`src/rtl/or_arb_pkg.sv`:
```
// Shared defaults and FSM encoding for the shared OR-unit arbiter.
// Latency: n/a (types and constants only).
// Backpressure: n/a.
package or_arb_pkg;

  localparam int N_REQ_DEF = 4;
  localparam int WIDTH_DEF = 2;

  // IDLE: result register empty; HOLD: result register holds an undelivered result
  typedef enum logic {
    IDLE = 1'b0,
    HOLD = 1'b1
  } state_t;

endpackage

```
`src/rtl/rr_arbiter.sv`:
```
// Round-robin picker: first asserted request at or after ptr, wrapping N-1 -> 0.
// Latency: purely combinational.
// Backpressure: none; the caller decides whether the pick is actually taken.
module rr_arbiter #(
  parameter int N = 4
) (
  input  logic [N-1:0]         req_i,
  input  logic [$clog2(N)-1:0] ptr_i,
  output logic [N-1:0]         gnt_o,
  output logic [$clog2(N)-1:0] idx_o,
  output logic                 any_o
);

  localparam int IW = $clog2(N);

  logic [IW-1:0] cand;

  // Scan upward from ptr; N is a power of two so the IW-bit add wraps naturally
  always_comb begin
    cand  = '0;
    idx_o = '0;
    any_o = 1'b0;
    gnt_o = '0;
    for (int k = 0; k < N; k++) begin
      cand = ptr_i + IW'(k);
      if (!any_o && req_i[cand]) begin
        any_o = 1'b1;
        idx_o = cand;
      end
    end
    if (any_o) begin
      gnt_o = N'(1) << idx_o;
    end
  end

endmodule

```
`src/rtl/or_unit_arbiter.sv`:
```
// N requesters share one registered bitwise-OR unit under round-robin arbitration.
// Latency: result valid one cycle after the grant cycle; one result per cycle sustained.
// Backpressure: out_ready low in HOLD freezes the result and withholds all grants.
module or_unit_arbiter
  import or_arb_pkg::*;
#(
  parameter int N_REQ = N_REQ_DEF,
  parameter int WIDTH = WIDTH_DEF
) (
  input  logic                     clk,
  input  logic                     rst,
  input  logic [N_REQ-1:0]         req,
  input  logic [N_REQ*WIDTH-1:0]   a_bus,
  input  logic [N_REQ*WIDTH-1:0]   b_bus,
  output logic [N_REQ-1:0]         grant,
  output logic                     out_valid,
  input  logic                     out_ready,
  output logic [WIDTH-1:0]         out_data,
  output logic [$clog2(N_REQ)-1:0] out_id
);

  localparam int IW = $clog2(N_REQ);

  state_t           state_q;
  logic [IW-1:0]    ptr_q;
  logic [IW-1:0]    ptr_d;
  logic [WIDTH-1:0] out_data_q;
  logic [WIDTH-1:0] out_data_d;
  logic [IW-1:0]    out_id_q;

  logic [N_REQ-1:0] win_gnt;
  logic [IW-1:0]    win_idx;
  logic             win_any;
  logic             capture;

  rr_arbiter #(
    .N (N_REQ)
  ) u_rr (
    .req_i (req),
    .ptr_i (ptr_q),
    .gnt_o (win_gnt),
    .idx_o (win_idx),
    .any_o (win_any)
  );

  // Capture when someone asks and the result slot is free or being drained this cycle
  assign capture = win_any && ((state_q == IDLE) || out_ready) && !rst;
  assign grant   = capture ? win_gnt : '0;
  assign ptr_d   = win_idx + IW'(1);

  // Select the winner's operands and OR them (no carry between bits)
  always_comb begin
    out_data_d = '0;
    for (int i = 0; i < N_REQ; i++) begin
      if (win_idx == IW'(i)) begin
        out_data_d = a_bus[i*WIDTH +: WIDTH] | b_bus[i*WIDTH +: WIDTH];
      end
    end
  end

  // FSM plus result registers; reset drops any held result undelivered
  always_ff @(posedge clk) begin
    if (rst) begin
      state_q    <= IDLE;
      ptr_q      <= '0;
      out_data_q <= '0;
      out_id_q   <= '0;
    end else if (capture) begin
      state_q    <= HOLD;
      ptr_q      <= ptr_d;
      out_data_q <= out_data_d;
      out_id_q   <= win_idx;
    end else if (state_q == HOLD && out_ready) begin
      state_q    <= IDLE;
    end
  end

  assign out_valid = (state_q == HOLD);
  assign out_data  = out_data_q;
  assign out_id    = out_id_q;

endmodule

```
`config.mk`:
```
export PLATFORM = ihp-sg13g2
export DESIGN_NAME = or_unit_arbiter
export DESIGN_NICKNAME = d
export VERILOG_FILES = /design/src/rtl/or_arb_pkg.sv /design/src/rtl/rr_arbiter.sv /design/src/rtl/or_unit_arbiter.sv
export SDC_FILE = /design/constraint.sdc
export NUM_CORES = 1
export LEC_CHECK = 0
export ABC_AREA = 1
export BUFFER_PORTS_ARGS = -buffer_cell sg13g2_buf_2
export CAP_MARGIN = 20
export CORE_AREA = 20 20 83 86
export DETAILED_ROUTE_END_ITERATION = 10
export DIE_AREA = 0 0 103 106
export PLACE_DENSITY = 0.57
export SLEW_MARGIN = 20
export SYNTH_ARGS = -nofsm -noshare
export SYNTH_HDL_FRONTEND = slang
export SYNTH_SLANG_ARGS = --single-unit
```
`constraint.sdc`:
```
create_clock -name clk -period 2.39 [get_ports clk]
set_clock_uncertainty 0.15 [all_clocks]
set_input_delay 0.239 -clock clk [delete_from_list [all_inputs] [get_ports clk]]
set_output_delay 0.239 -clock clk [all_outputs]
set_load 0.1 [all_outputs]
```
`ihp-sg13g2_excerpts/config.mk`:
```
# Excerpt of ihp-sg13g2/config.mk
# The design's config.mk overrides what is set with ?=.
export DONT_USE_CELLS += \
sg13g2_lgcp_1 \
sg13g2_sighold \
sg13g2_slgcp_1 \
sg13g2_dfrbp_2
export MIN_ROUTING_LAYER    ?= Metal2
export MAX_ROUTING_LAYER    ?= Metal5
```
`ihp-sg13g2_excerpts/tech.lef`:
```
# Excerpt of ihp-sg13g2/lef/sg13g2_tech.lef
LAYER Metal2
  TYPE ROUTING ;
  DIRECTION VERTICAL ;
  PITCH 0.48 ;
  WIDTH 0.20 ;
END Metal2
LAYER Metal3
  TYPE ROUTING ;
  DIRECTION HORIZONTAL ;
  PITCH 0.42 ;
  WIDTH 0.20 ;
END Metal3
LAYER Metal4
  TYPE ROUTING ;
  DIRECTION VERTICAL ;
  PITCH 0.48 ;
  WIDTH 0.20 ;
END Metal4
LAYER Metal5
  TYPE ROUTING ;
  DIRECTION HORIZONTAL ;
  PITCH 0.42 ;
  WIDTH 0.20 ;
END Metal5
# Excerpt of ihp-sg13g2/lef/sg13g2_stdcell.lef
SITE CoreSite
  CLASS CORE ;
  SIZE 0.48 BY 3.78 ;
END CoreSite
```
`ihp-sg13g2_excerpts/setRC.tcl`:
```
# Excerpt of ihp-sg13g2/setRC.tcl
# Resistance in kohm and capacitance in pF, per um of wire. Final timing uses extracted values instead.
set_layer_rc -layer Metal2 -resistance 2.53519E-03 -capacitance 1.69121E-04
set_layer_rc -layer Metal3 -resistance 1.54329E-03 -capacitance 1.82832E-04
set_layer_rc -layer Metal4 -resistance 6.31424E-04 -capacitance 1.66454E-04
set_layer_rc -layer Metal5 -resistance 6.84051E-04 -capacitance 8.57431E-05
set_wire_rc -signal -resistance 2.07259E-03 -capacitance 1.73072E-04
set_wire_rc -clock -resistance 2.48603E-03 -capacitance 1.44812E-04
```
`ihp-sg13g2_excerpts/cells.lib`:
```
/* Excerpt of the cell library that the flow read, with its values unchanged. It holds, for a
   selection of cell families, the type with the most instances after synthesis of the first run.
   Some cells of the worst setup path after layout of the first run are included. Delay tables are
   given for some arcs of that path, cut to the rows and columns near its slews and loads.
   Everything else is left out. */
/* ihp-sg13g2/lib/sg13g2_stdcell_typ_1p20V_25C.lib */
library (sg13g2_stdcell_typ_1p20V_25C) {
  delay_model : table_lookup;
  capacitive_load_unit (1,pf);
  leakage_power_unit : "1pW";
  time_unit : "1ns";
  voltage_unit : "1V";
  nom_temperature : 25;
  nom_voltage : 1.2;
  operating_conditions (sg13g2_stdcell_typ_1p20V_25C) {
    process : 1;
    temperature : 25;
    voltage : 1.2;
  }
  lu_table_template (TIMING_DELAY_7x7ds1) {
    variable_1 : input_net_transition;
    variable_2 : total_output_net_capacitance;
  }
  cell (sg13g2_and3_1) {
    area : 12.7008;
    pin (X) {
      direction : "output";
      function : "(A*B*C)";
      timing () {
        related_pin : "A";
        timing_sense : positive_unate;
        timing_type : combinational;
        cell_rise (TIMING_DELAY_7x7ds1) {
          index_1 ("0.0186, 0.0966, 0.174, 0.3294");
          index_2 ("0.001, 0.0234, 0.039");
          values ( \
            "0.0899004, 0.165508, 0.209471", \
            "0.1217, 0.197818, 0.242069", \
            "0.144849, 0.222502, 0.266775", \
            "0.178454, 0.258423, 0.302779" \
          );
        }
      }
    }
    pin (A) {
      direction : "input";
      capacitance : 0.00253572;
    }
    pin (B) {
      direction : "input";
      capacitance : 0.00251441;
    }
    pin (C) {
      direction : "input";
      capacitance : 0.00252248;
    }
  }
  cell (sg13g2_buf_2) {
    area : 9.072;
    pin (X) {
      direction : "output";
      function : "A";
      timing () {
        related_pin : "A";
        timing_sense : positive_unate;
        timing_type : combinational;
        cell_rise (TIMING_DELAY_7x7ds1) {
          index_1 ("0.0186, 0.0966");
          index_2 ("0.078, 0.1296");
          values ( \
            "0.169967, 0.241918", \
            "0.20844, 0.280341" \
          );
        }
      }
    }
    pin (A) {
      direction : "input";
      capacitance : 0.00261926;
    }
  }
  cell (sg13g2_dfrbpq_1) {
    area : 48.9888;
    pin (Q) {
      direction : "output";
      function : "IQ";
      timing () {
        related_pin : "CLK";
        timing_sense : non_unate;
        timing_type : rising_edge;
        cell_rise (TIMING_DELAY_7x7ds1) {
          index_1 ("0.0186, 0.0966");
          index_2 ("0.0234, 0.039, 0.0648");
          values ( \
            "0.221556, 0.264872, 0.336742", \
            "0.259702, 0.303134, 0.374646" \
          );
        }
      }
    }
    pin (CLK) {
      direction : "input";
      capacitance : 0.00276968;
    }
    pin (D) {
      direction : "input";
      capacitance : 0.00141962;
    }
    pin (RESET_B) {
      direction : "input";
      capacitance : 0.00508666;
    }
    ff (IQ,IQN) {
      clear : "RESET_B'";
      clocked_on : "CLK";
      next_state : "D";
    }
  }
  cell (sg13g2_inv_1) {
    area : 5.4432;
    cell_leakage_power : 63.0032;
    pin (Y) {
      direction : "output";
      function : "!(A)";
    }
    pin (A) {
      direction : "input";
      capacitance : 0.00286745;
    }
  }
  cell (sg13g2_inv_2) {
    area : 7.2576;
    pin (Y) {
      direction : "output";
      function : "!(A)";
      timing () {
        related_pin : "A";
        timing_sense : negative_unate;
        timing_type : combinational;
        cell_fall (TIMING_DELAY_7x7ds1) {
          index_1 ("0.0186, 0.0966, 0.174");
          index_2 ("0.001, 0.0468, 0.078");
          values ( \
            "0.0173028, 0.0716669, 0.106156", \
            "0.0342181, 0.117249, 0.15504", \
            "0.0429622, 0.15119, 0.195612" \
          );
        }
      }
    }
    pin (A) {
      direction : "input";
      capacitance : 0.00567488;
    }
  }
  cell (sg13g2_nand2_1) {
    area : 7.2576;
    cell_leakage_power : 81.2456;
    pin (Y) {
      direction : "output";
      function : "!(A*B)";
      timing () {
        related_pin : "B";
        timing_sense : negative_unate;
        timing_type : combinational;
        cell_rise (TIMING_DELAY_7x7ds1) {
          index_1 ("0.0186, 0.0966");
          index_2 ("0.001, 0.0234, 0.039");
          values ( \
            "0.0264791, 0.090237, 0.133536", \
            "0.0522366, 0.133473, 0.178013" \
          );
        }
      }
    }
    pin (A) {
      direction : "input";
      capacitance : 0.00288593;
    }
    pin (B) {
      direction : "input";
      capacitance : 0.00297812;
    }
  }
  cell (sg13g2_nand2_2) {
    area : 10.8864;
    pin (Y) {
      direction : "output";
      function : "!(A*B)";
      timing () {
        related_pin : "A";
        timing_sense : negative_unate;
        timing_type : combinational;
        cell_rise (TIMING_DELAY_7x7ds1) {
          index_1 ("0.0186, 0.0966");
          index_2 ("0.001, 0.0468");
          values ( \
            "0.0204448, 0.0866931", \
            "0.0389719, 0.129352" \
          );
        }
      }
    }
    pin (A) {
      direction : "input";
      capacitance : 0.00559162;
    }
    pin (B) {
      direction : "input";
      capacitance : 0.00571313;
    }
  }
  cell (sg13g2_nor2_1) {
    area : 7.2576;
    cell_leakage_power : 82.9235;
    pin (Y) {
      direction : "output";
      function : "!(A+B)";
      timing () {
        related_pin : "A";
        timing_sense : negative_unate;
        timing_type : combinational;
        cell_fall (TIMING_DELAY_7x7ds1) {
          index_1 ("0.0186, 0.0966");
          index_2 ("0.001, 0.0234");
          values ( \
            "0.025147, 0.0766595", \
            "0.0514367, 0.123247" \
          );
        }
      }
    }
    pin (A) {
      direction : "input";
      capacitance : 0.00304068;
    }
    pin (B) {
      direction : "input";
      capacitance : 0.00291906;
    }
  }
}
```
# Yosys cells after proc, flatten, opt, wreduce, memory -nomap -nowiden
# Cells that the tools add are included.
dict set report word_totals {
  output_inout_bits 9
  elab_cells 58
  input_bits 23
  reg_bits 7
}
dict set report op_classes {
  bitwise_logic 5
  n_eq_ne 3
  reduce_logical 13
  shift 1
  add_sub_neg 4
  n_mux 24
  n_lt_le_gt_ge 4
}
# op n
set ops {}
lappend ops {{$mux 2} 8}
lappend ops {{$lt 2x3->1 const B} 4}
lappend ops {{$mux 1} 10}
lappend ops {{$bmux 1 s2} 4}
lappend ops {{$mux 4} 2}
lappend ops {{$or 2x2->2} 4}
lappend ops {{$logic_and 1x1->1} 6}
lappend ops {{$add 2x1->2 const B} 2}
lappend ops {{$add 2x2->2 const B} 2}
lappend ops {{$eq 2x2->1 const B} 2}
lappend ops {{$logic_not 1->1} 4}
lappend ops {{$shl 1x2->4 const A} 1}
lappend ops {{$eq 2x1->1 const B} 1}
lappend ops {{$logic_not 2->1} 1}
lappend ops {{$reduce_bool 2->1} 1}
lappend ops {{$logic_or 1x1->1} 1}
lappend ops {{$not 1->1} 1}

# Logic depth before layout (Yosys ltp)
# Gate-level depths: netlist of the first run.
dict set report logic_depth {
  depth_word 17
  mapped_depth 14
  ltp_nobuf 14
}

# Cells and area by module
# Synthesis of the first run repeated with hierarchy kept, for this count alone.
dict set report hier_totals {
  hier_cells 125
  hier_area_um2 1290.0
}
# module cells_per_inst n_inst area_each_um2 seq_area_each_um2
set by_module_without_submodules {}
lappend by_module_without_submodules {or_unit_arbiter 65 1 791.1 342.9}
lappend by_module_without_submodules {rr_arbiter 60 1 499.0 0.0}

# Worst setup path before layout of the first run
# OpenSTA, ideal clock, no wires.
dict set report synth_path {
  path_type {flip-flop to output port}
  start {reg ptr_q[0]}
  end {out grant[3]}
  arrival_ns 1.484
  path_slack_ns 0.517
  stages_incl_launch_ff 9
  path_cell_list {dfrbpq_1 buf_16 xnor2_1 nor2_1 nor2_2 nand3_1 nand3_1 nand2_2 nor2_1}
}
dict set report synth_via {
  elab_chain_cells 15
}
# item line
set synth_lines {}
lappend synth_lines {{start: declaration} or_unit_arbiter.sv:25} ;# logic [IW-1:0] ptr_q;
lappend synth_lines {{start signal: assignment} or_unit_arbiter.sv:70} ;# ptr_q <= ptr_d;
lappend synth_lines {{parallel branches: the longest is 14 deep, another holds $add 2x1->2} n/a}
lappend synth_lines {{$mux 4 (*)} or_unit_arbiter.sv:48} ;# assign grant = capture ? win_gnt : '0;
lappend synth_lines {{end: declaration} or_unit_arbiter.sv:15} ;# output logic [N_REQ-1:0] grant,
# Mark *: on every way between the ends. The select of a mux whose other input is x is not followed.

# Worst setup path in the final report of the first run
dict set report layout_path {
  start {reg ptr_q[0]}
  end {out grant[0]}
}
# The elaborated chain is that of the path after synthesis.

# The excerpt's cells in the synthesized netlist of the first run
# cell n area_um2
set synth_cell_usage {}
lappend synth_cell_usage {nand2_1 26 188.7}
lappend synth_cell_usage {nor2_1 17 123.4}
lappend synth_cell_usage {inv_1 11 59.9}
lappend synth_cell_usage {dfrbpq_1 7 342.9}
lappend synth_cell_usage {nand2_2 7 76.2}
lappend synth_cell_usage {inv_2 3 21.8}
lappend synth_cell_usage {and3_1 1 12.7}
lappend synth_cell_usage {buf_2 1 9.1}
lappend synth_cell_usage {{other types (15)} 45 500.8}
lappend synth_cell_usage {{all cells} 118 1335.4}

# Slew, load and delay along the final worst setup path of the first run
# Extracted parasitics: loads include the wires, and delays are computed at the effective capacitance, not at the whole load.
dict set report layout_launch {
  path_type {flip-flop to output port}
  launch_clock_arrival_ns 0.1488
}
# cell arc edge_in_out wire_delay_in_ns in_slew_ns load_pF arc_delay_ns t_out_ns
set layout_path_arcs {}
lappend layout_path_arcs {dfrbpq_1 {CLK -> Q} {rise -> rise} 0.0000 0.0443 0.0352 0.2668 0.4156}
lappend layout_path_arcs {buf_1 {A -> X} {rise -> rise} 0.0001 0.1479 0.0254 0.1689 0.5846}
lappend layout_path_arcs {inv_2 {A -> Y} {rise -> fall} 0.0002 0.1101 0.0287 0.0882 0.6731}
lappend layout_path_arcs {nand2_1 {A -> Y} {fall -> rise} 0.0003 0.0686 0.0043 0.0477 0.7210}
lappend layout_path_arcs {nand2_1 {A -> Y} {rise -> fall} 0.0000 0.0368 0.0157 0.0999 0.8210}
lappend layout_path_arcs {nor2_1 {B -> Y} {fall -> rise} 0.0002 0.0999 0.0079 0.1035 0.9247}
lappend layout_path_arcs {nor2_1 {A -> Y} {rise -> fall} 0.0000 0.0920 0.0033 0.0571 0.9818}
lappend layout_path_arcs {nand2_1 {B -> Y} {fall -> rise} 0.0000 0.0351 0.0045 0.0423 1.0241}
lappend layout_path_arcs {nand3_1 {A -> Y} {rise -> fall} 0.0000 0.0338 0.0071 0.0868 1.1109}
lappend layout_path_arcs {nand2_2 {A -> Y} {fall -> rise} 0.0001 0.0826 0.0162 0.0640 1.1751}
lappend layout_path_arcs {buf_1 {A -> X} {rise -> rise} 0.0001 0.0527 0.0340 0.1596 1.3348}
lappend layout_path_arcs {and3_1 {A -> X} {rise -> rise} 0.0004 0.1442 0.0040 0.1462 1.4815}
lappend layout_path_arcs {buf_2 {A -> X} {rise -> rise} 0.0000 0.0382 0.1021 0.2123 1.6938}
dict set report layout_path_end {
  arrival_ns 1.6951
  required_ns 2.0010
  path_slack_ns 0.3059
}

==> results.py, run 1 <==
metrics = {
    "finish": {
        "syn_to_final_growth_pct": 24.3,
        "postLayoutCoreUtil_pct": 44.0,
        "final_nets": 184,
        "multi_input_area_um2": 849,
        "diodes": 0,
        "drive_gt1_share_pct": 35.6,
        "final_cells": 160,
        "final-seq-area_um2": 343,
        "fillers": 260,
    },
    "worst_hold_path": {
        "min-delay-start": "rst",
        "hold_depth": 2,
        "holdPathEnd": "out_id[1]",
        "worstHoldPathType": "input pin to register",
    },
    "critical_path": {
        "critPathMaxStageDelay_ns": 0.27,
        "rr_startpoint": "ptr_q[0]",
        "path_cells": "buf_1 -> inv_2 -> nand2_1 -> nand2_1 -> nor2_1 -> nor2_1 -> nand2_1 -> nand3_1 -> nand2_2 -> buf_1 -> and3_1 -> buf_2",
        "cpMostUsedCell": "nand2_1",
        "arrival_ns": 1.70,
        "criticalPathCategory": "register to primary output",
        "path_delay_family": "simple AND/OR/NAND/NOR gates",
        "cp_max_fo": 8,
        "r2r-end": "out_data[0]",
        "critPathBufInv": 4,
        "cp.depth": 12,
        "cp_data_required_time_ns": 2.00,
        "crit_slowest_cell": "dfrbpq_1",
        "crit_path_end_kind": "primary output",
        "start_kind": "register",
        "r2r_slack_ns": 0.63,
        "rr_worst_depth": 15,
    },
    "synth": {
        "yosys.area.top_type": "dfrbpq_1",
        "yosys-top-cells-count": "nand2_1, nor2_1, inv_1, nand3_1",
        "ys_seq_elements": 7,
        "mappedNetlistArea_mm2": 0.00134,
        "yosys_warnings": 1,
        "synth_top_area_share_pct": 25.7,
        "syn_inst": 118,
        "ys.flop_type": "dfrbpq_1",
        "yosys.cell_types.count": 23,
        "ys_seq_area_share_pct": 25.7,
        "yosysMostFrequentCell": "nand2_1",
        "avgSynthCellArea_um2": 11.3,
        "synthTopCellsByArea": "dfrbpq_1, nand2_1, nor2_1",
    },
    "floorplan": {
        "tapcell.inserted": 0,
        "row_count": 16,
        "core_area_mm2": 0.00377,
        "start_util_pct": 35.4,
        "io_pins": 32,
        "dieArea_mm2": 0.0109,
        "die_h_um": 106,
        "fp.dieW_um": 103,
    },
    "route": {
        "final_antenna_net_count": 0,
        "vias": 797,
        "wl_mm": 2.90,
        "vias_per_cell": 4.98,
        "drt_iter0_drc": 42,
        "route.detailed.drc": 0,
        "wl_per_cell_um": 18.1,
        "dr.pass1.iters": 4,
    },
    "clocking": {
        "holdBufCountCts": 0,
        "cts_tree": "done",
        "ctsResizeCount": 0,
        "clock_path_buffers": 2,
        "htreeDepth": 1,
        "cts_buffers": 3,
        "clock-sinks": 7,
        "cts_setup_buffers": 0,
        "clkTransAtPathRegs_ns": 0.05,
        "cts_root_buffer": "buf_2",
        "clk_latency_ns": 0.15,
    },
    "grt": {
        "grt_use_total_pct": 3.88,
        "antenna_found_initial": 0,
        "grt.overflow.total": 0,
        "grt_pass1_vias": 834,
        "grt_max_degree": 9,
        "grt_pass1_wl_mm": 4.74,
    },
    "outcome": {
        "outcome": "finished, final reports clean",
    },
    "timing": {
        "fin_tns_setup_ns": 0,
        "slew_viol_final": 0,
        "timing.final.crit_share_pct": 87.2,
        "rsz0062_at_grt": "no",
        "drv_fanout": 0,
        "finalSetupViolCount": 0,
        "max_clock_freq_ghz": 0.480,
        "max_slew_margin_pct": 89.8,
        "period_minus_slack_ns": 2.08,
        "hold_violations": 0,
        "tightest_slew_ns": 0.255,
    },
    "placement": {
        "place_inst": 156,
        "io_buffers": 31,
        "hpwl_mm": 2.54,
        "routabilityCongestion": 0.566,
    },
    "power_and_ir_drop": {
        "static-leakage-power_uw": 0.136,
        "power_density_mw_per_mm2": 584,
        "ir_worst_vdd_mv": 5.64,
        "power_uw": 970,
    },
    "job": {
        "maxCapViolCount": 0,
    },
}
==> worst max path at each step <==
stage | from | end | slack [ns]
detailed placement | ptr_q[0] | grant[0] | 0.47
finish | ptr_q[0] | grant[0] | 0.31
global placement | ptr_q[0] | grant[0] | 0.50
global route | ptr_q[0] | grant[0] | 0.17
floorplan | ptr_q[0] | grant[3] | 0.52
CTS | ptr_q[0] | grant[0] | 0.29
==> kinds of logic (layout without fill, tap and decap cells) <==
group | after synthesis | count (layout) | share of synthesized area, %
flops | 7 | 7 | 25.7
xor+xnor | 2 | 2 | 2.17
compound gates | 7 | 7 | 4.76
buf+inv | 16 | 52 | 10.2
simple gates | 85 | 85 | 56.7
other cells | 1 | 7 | 0.543
==> cell usage in the layout (no fill, tap or decap) <==
master / count
nor3_2: 3
nand4_1: 1
a21oi_1: 6
nand2_2: 7
and3_1: 1
nor2_1: 17
nor2b_1: 1
or2_1: 6
xnor2_1: 1
o21ai_1: 1
inv_2: 3
xor2_1: 1
nor3_1: 2
buf_1: 3
nand2b_1: 3
nand3_1: 8
buf_2: 34
nand2_1: 26
tiehi: 7
inv_1: 12
dfrbpq_1: 7
nor2b_2: 3
nor2_2: 7
==> metal layers <==
layer   wire length (um)  track usage, %
Metal2              1540            9.66
Metal3              1340            6.35
Metal4                19               0
Metal5                 0               0
==> state kept, by name, indices dropped and copies added (netlist names) <==
signal / flops
out_data: 2
out_id: 2
out_valid: 1
ptr_q: 2
==> stage by stage <==
stage / cell area, um2 / worst slack, ns / hold slack (ns)
floorplan: 1380 / 0.517 / 0.142
global placement: 1630 / 0.498 / 0.142
detailed placement: 1630 / 0.469 / 0.151
CTS: 1660 / 0.286 / 0.0958
global route: 1660 / 0.175 / 0.0984
finish: 1660 / 0.306 / 0.100
==> cell type report <==
class                   instances  share of cell area, %
repair buffers                 34                   18.3
tie cells                       7                   3.06
clock buffers                   3                   1.64
inverters                      14                   4.92
flip-flops and latches          7                   20.7
clock inverters                 1                  0.328
multi-input cells              94                   51.1
==> report_power, final <==
part | total, uW | internal (uW) | switching (uW)
combinational | 681 | 202 | 479
sequential | 235 | 213 | 21.6
clock | 54.2 | 26.0 | 28.0
Power figures use the tool's default switching activity.
==> run 2, diff against run 1 <==
--- a/config.mk
+++ b/config.mk
@@ -8,10 +8,10 @@
 export ABC_AREA = 1
 export BUFFER_PORTS_ARGS = -buffer_cell sg13g2_buf_2
 export CAP_MARGIN = 20
-export CORE_AREA = 20 20 83 86
+export CORE_AREA = 18 18 81 84
 export DETAILED_ROUTE_END_ITERATION = 10
-export DIE_AREA = 0 0 103 106
-export PLACE_DENSITY = 0.57
+export DIE_AREA = 0 0 99 102
+export PLACE_DENSITY = 0.7
 export SLEW_MARGIN = 20
 export SYNTH_ARGS = -nofsm -noshare
 export SYNTH_HDL_FRONTEND = slang
==> run 2 against run 1 <==
Against the previous run:
- critical path depth unchanged
- critical path type unchanged
- wire length up 3.8%
- largest cell class unchanged
- setup slack worse by 0.015 ns
==> results.py, run 2 (synthesis results as in run 1) <==
metrics = {
    "outcome": {
        "outcome": "finished, final reports clean",
    },
    "floorplan": {
        "tapcell.inserted": 0,
        "row_count": 17,
        "fp.dieW_um": 99,
        "die_h_um": 102,
        "dieArea_mm2": 0.0101,
        "start_util_pct": 33.3,
        "io_pins": 32,
        "core_area_mm2": 0.00401,
    },
    "clocking": {
        "htreeDepth": 1,
        "ctsResizeCount": 0,
        "clock_path_buffers": 2,
        "holdBufCountCts": 0,
        "cts_root_buffer": "buf_2",
        "clock-sinks": 7,
        "cts_buffers": 3,
        "cts_setup_buffers": 0,
        "clk_latency_ns": 0.14,
        "cts_tree": "done",
        "clkTransAtPathRegs_ns": 0.04,
    },
    "power_and_ir_drop": {
        "power.switching_uw": 536,
        "ir_worst_vdd_mv": 18.8,
        "static-leakage-power_uw": 0.151,
        "combPwrFrac_pct": 71.1,
        "power_density_mw_per_mm2": 589,
        "seqPwrFrac_pct": 23.7,
        "p_int_uw": 442,
        "sw_frac_of_total_pct": 54.8,
        "p_clk_share_pct": 5.2,
    },
    "placement": {
        "hpwl_mm": 2.67,
        "pre_cts_slack_ns": 0.443,
        "routabilityCongestion": 0.561,
        "io_buffers": 31,
    },
    "timing": {
        "fin_tns_setup_ns": 0,
        "tightest_slew_ns": 0.271,
        "finalSetupViolCount": 0,
        "max_slew_margin_pct": 89.2,
        "setup_slack_ns": 0.291,
        "rsz0062_at_grt": "no",
        "drv_fanout": 0,
        "max_clock_freq_ghz": 0.476,
        "period_minus_slack_ns": 2.10,
        "hold_violations": 0,
        "slew_viol_final": 0,
        "timing.final.crit_share_pct": 87.8,
    },
    "worst_hold_path": {
        "min-delay-start": "rst",
        "hold_depth": 2,
        "worstHoldPathType": "input pin to register",
        "holdPathEnd": "out_id[0]",
    },
    "critical_path": {
        "start_kind": "register",
        "crit_slowest_cell": "buf_2",
        "rr_worst_depth": 14,
        "cpMostUsedCell": "nand2_1",
        "crit_path_end_kind": "primary output",
        "cp_data_required_time_ns": 2.00,
        "path_delay_family": "buffers and inverters",
        "critPathMaxStageDelay_ns": 0.23,
        "arrival_ns": 1.71,
        "r2r_slack_ns": 0.63,
        "critPathBufInv": 5,
        "criticalPathCategory": "register to primary output",
        "rr_startpoint": "ptr_q[0]",
        "r2r-end": "out_data[0]",
        "cp_max_fo": 8,
        "path_cells": "buf_1 -> inv_2 -> nand2_1 -> nand2_1 -> nor2_1 -> nand2_1 -> nand3_1 -> buf_1 -> inv_1 -> nand2_2 -> nor2b_2 -> buf_2",
    },
    "route": {
        "dr.pass1.iters": 4,
        "route.detailed.drc": 0,
        "wl_mm": 3.01,
        "vias": 784,
        "vias_per_cell": 4.90,
        "drt_iter0_drc": 56,
        "final_antenna_net_count": 0,
        "wl_per_cell_um": 18.8,
    },
    "grt": {
        "grt_pass1_vias": 823,
        "grt_pass1_wl_mm": 4.95,
        "grt_use_total_pct": 4.41,
        "antenna_found_initial": 0,
        "grt.overflow.total": 0,
        "grt_max_degree": 9,
    },
    "finish": {
        "drive_gt1_share_pct": 35.6,
        "layout.cells.most_common": "buf_2",
        "final_nets": 184,
        "diodes": 0,
        "syn_to_final_growth_pct": 24.3,
        "final_cell_mix": "buf_2, nand2_1, nor2_1",
    },
    "job": {
        "maxCapViolCount": 0,
    },
}
[run 2: cell counts in the layout (fill, tap and decap cells not counted)]
No cell type changed its count.
[run 2: worst max path at each step]
stage / from / endpoint / slack (ns) / depth (start not counted)
2_1_floorplan: ptr_q[0] / grant[3] / 0.52 / 8
3_3_place_gp: ptr_q[0] / grant[2] / 0.53 / 12
3_5_place_dp: ptr_q[0] / grant[2] / 0.44 / 12
4_1_cts: ptr_q[0] / grant[2] / 0.27 / 12
5_1_grt: ptr_q[0] / grant[2] / 0.05 / 12
6_report: ptr_q[0] / grant[2] / 0.29 / 12
[run 2: power by group through the flow]
stage | registers, uW | logic [uW] | clock network [uW]
3_5_place_dp | 234 | 697 | 0
4_1_cts | 232 | 699 | 53.5
5_1_grt | 235 | 764 | 59.8
6_report | 232 | 695 | 51.0
2_1_floorplan | 328 | 494 | 0
3_3_place_gp | 234 | 681 | 0
[run 2: worst reg2reg max path: cells and delay by family (launching register included)]
family / cells / stage delay, ns
flops: 1 / 0.22
buf+inv: 3 / 0.43
compound gates: 1 / 0.12
simple gates: 10 / 0.73
[run 2: layout make-up]
type                            instances  area, um2
Clock buffer                            3       27.2
Clock inverter                          1       5.44
Fill cell                             280       2350
Inverter                               14       81.6
Multi-Input combinational cell         94        849
Sequential cell                         7        343
Tie cell                                7       50.8
Timing Repair Buffer                   34        303
[run 2: per-layer routing]
| metal | vias to the layer above | wire length [um] | GRT usage, % |
|---|---|---|---|
| Metal1 | 445 | - | - |
| Metal2 | 331 | 1550 | 10.0 |
| Metal3 | 8 | 1430 | 7.80 |
| Metal4 | 0 | 21 | 0 |
| Metal5 | - | 0 | 0 |
[run 2: metrics by stage]
stage	hold WS [ns]	utilization [%]	cells	cell area (um2)	power, uW
finish	0.117	41.4	160	1660	978
floorplan	0.142	-	124	1380	822
CTS	0.104	41.4	160	1660	984
detailed placement	0.156	40.6	156	1630	931
global placement	0.157	40.6	156	1630	915
global route	0.105	41.4	160	1660	1060
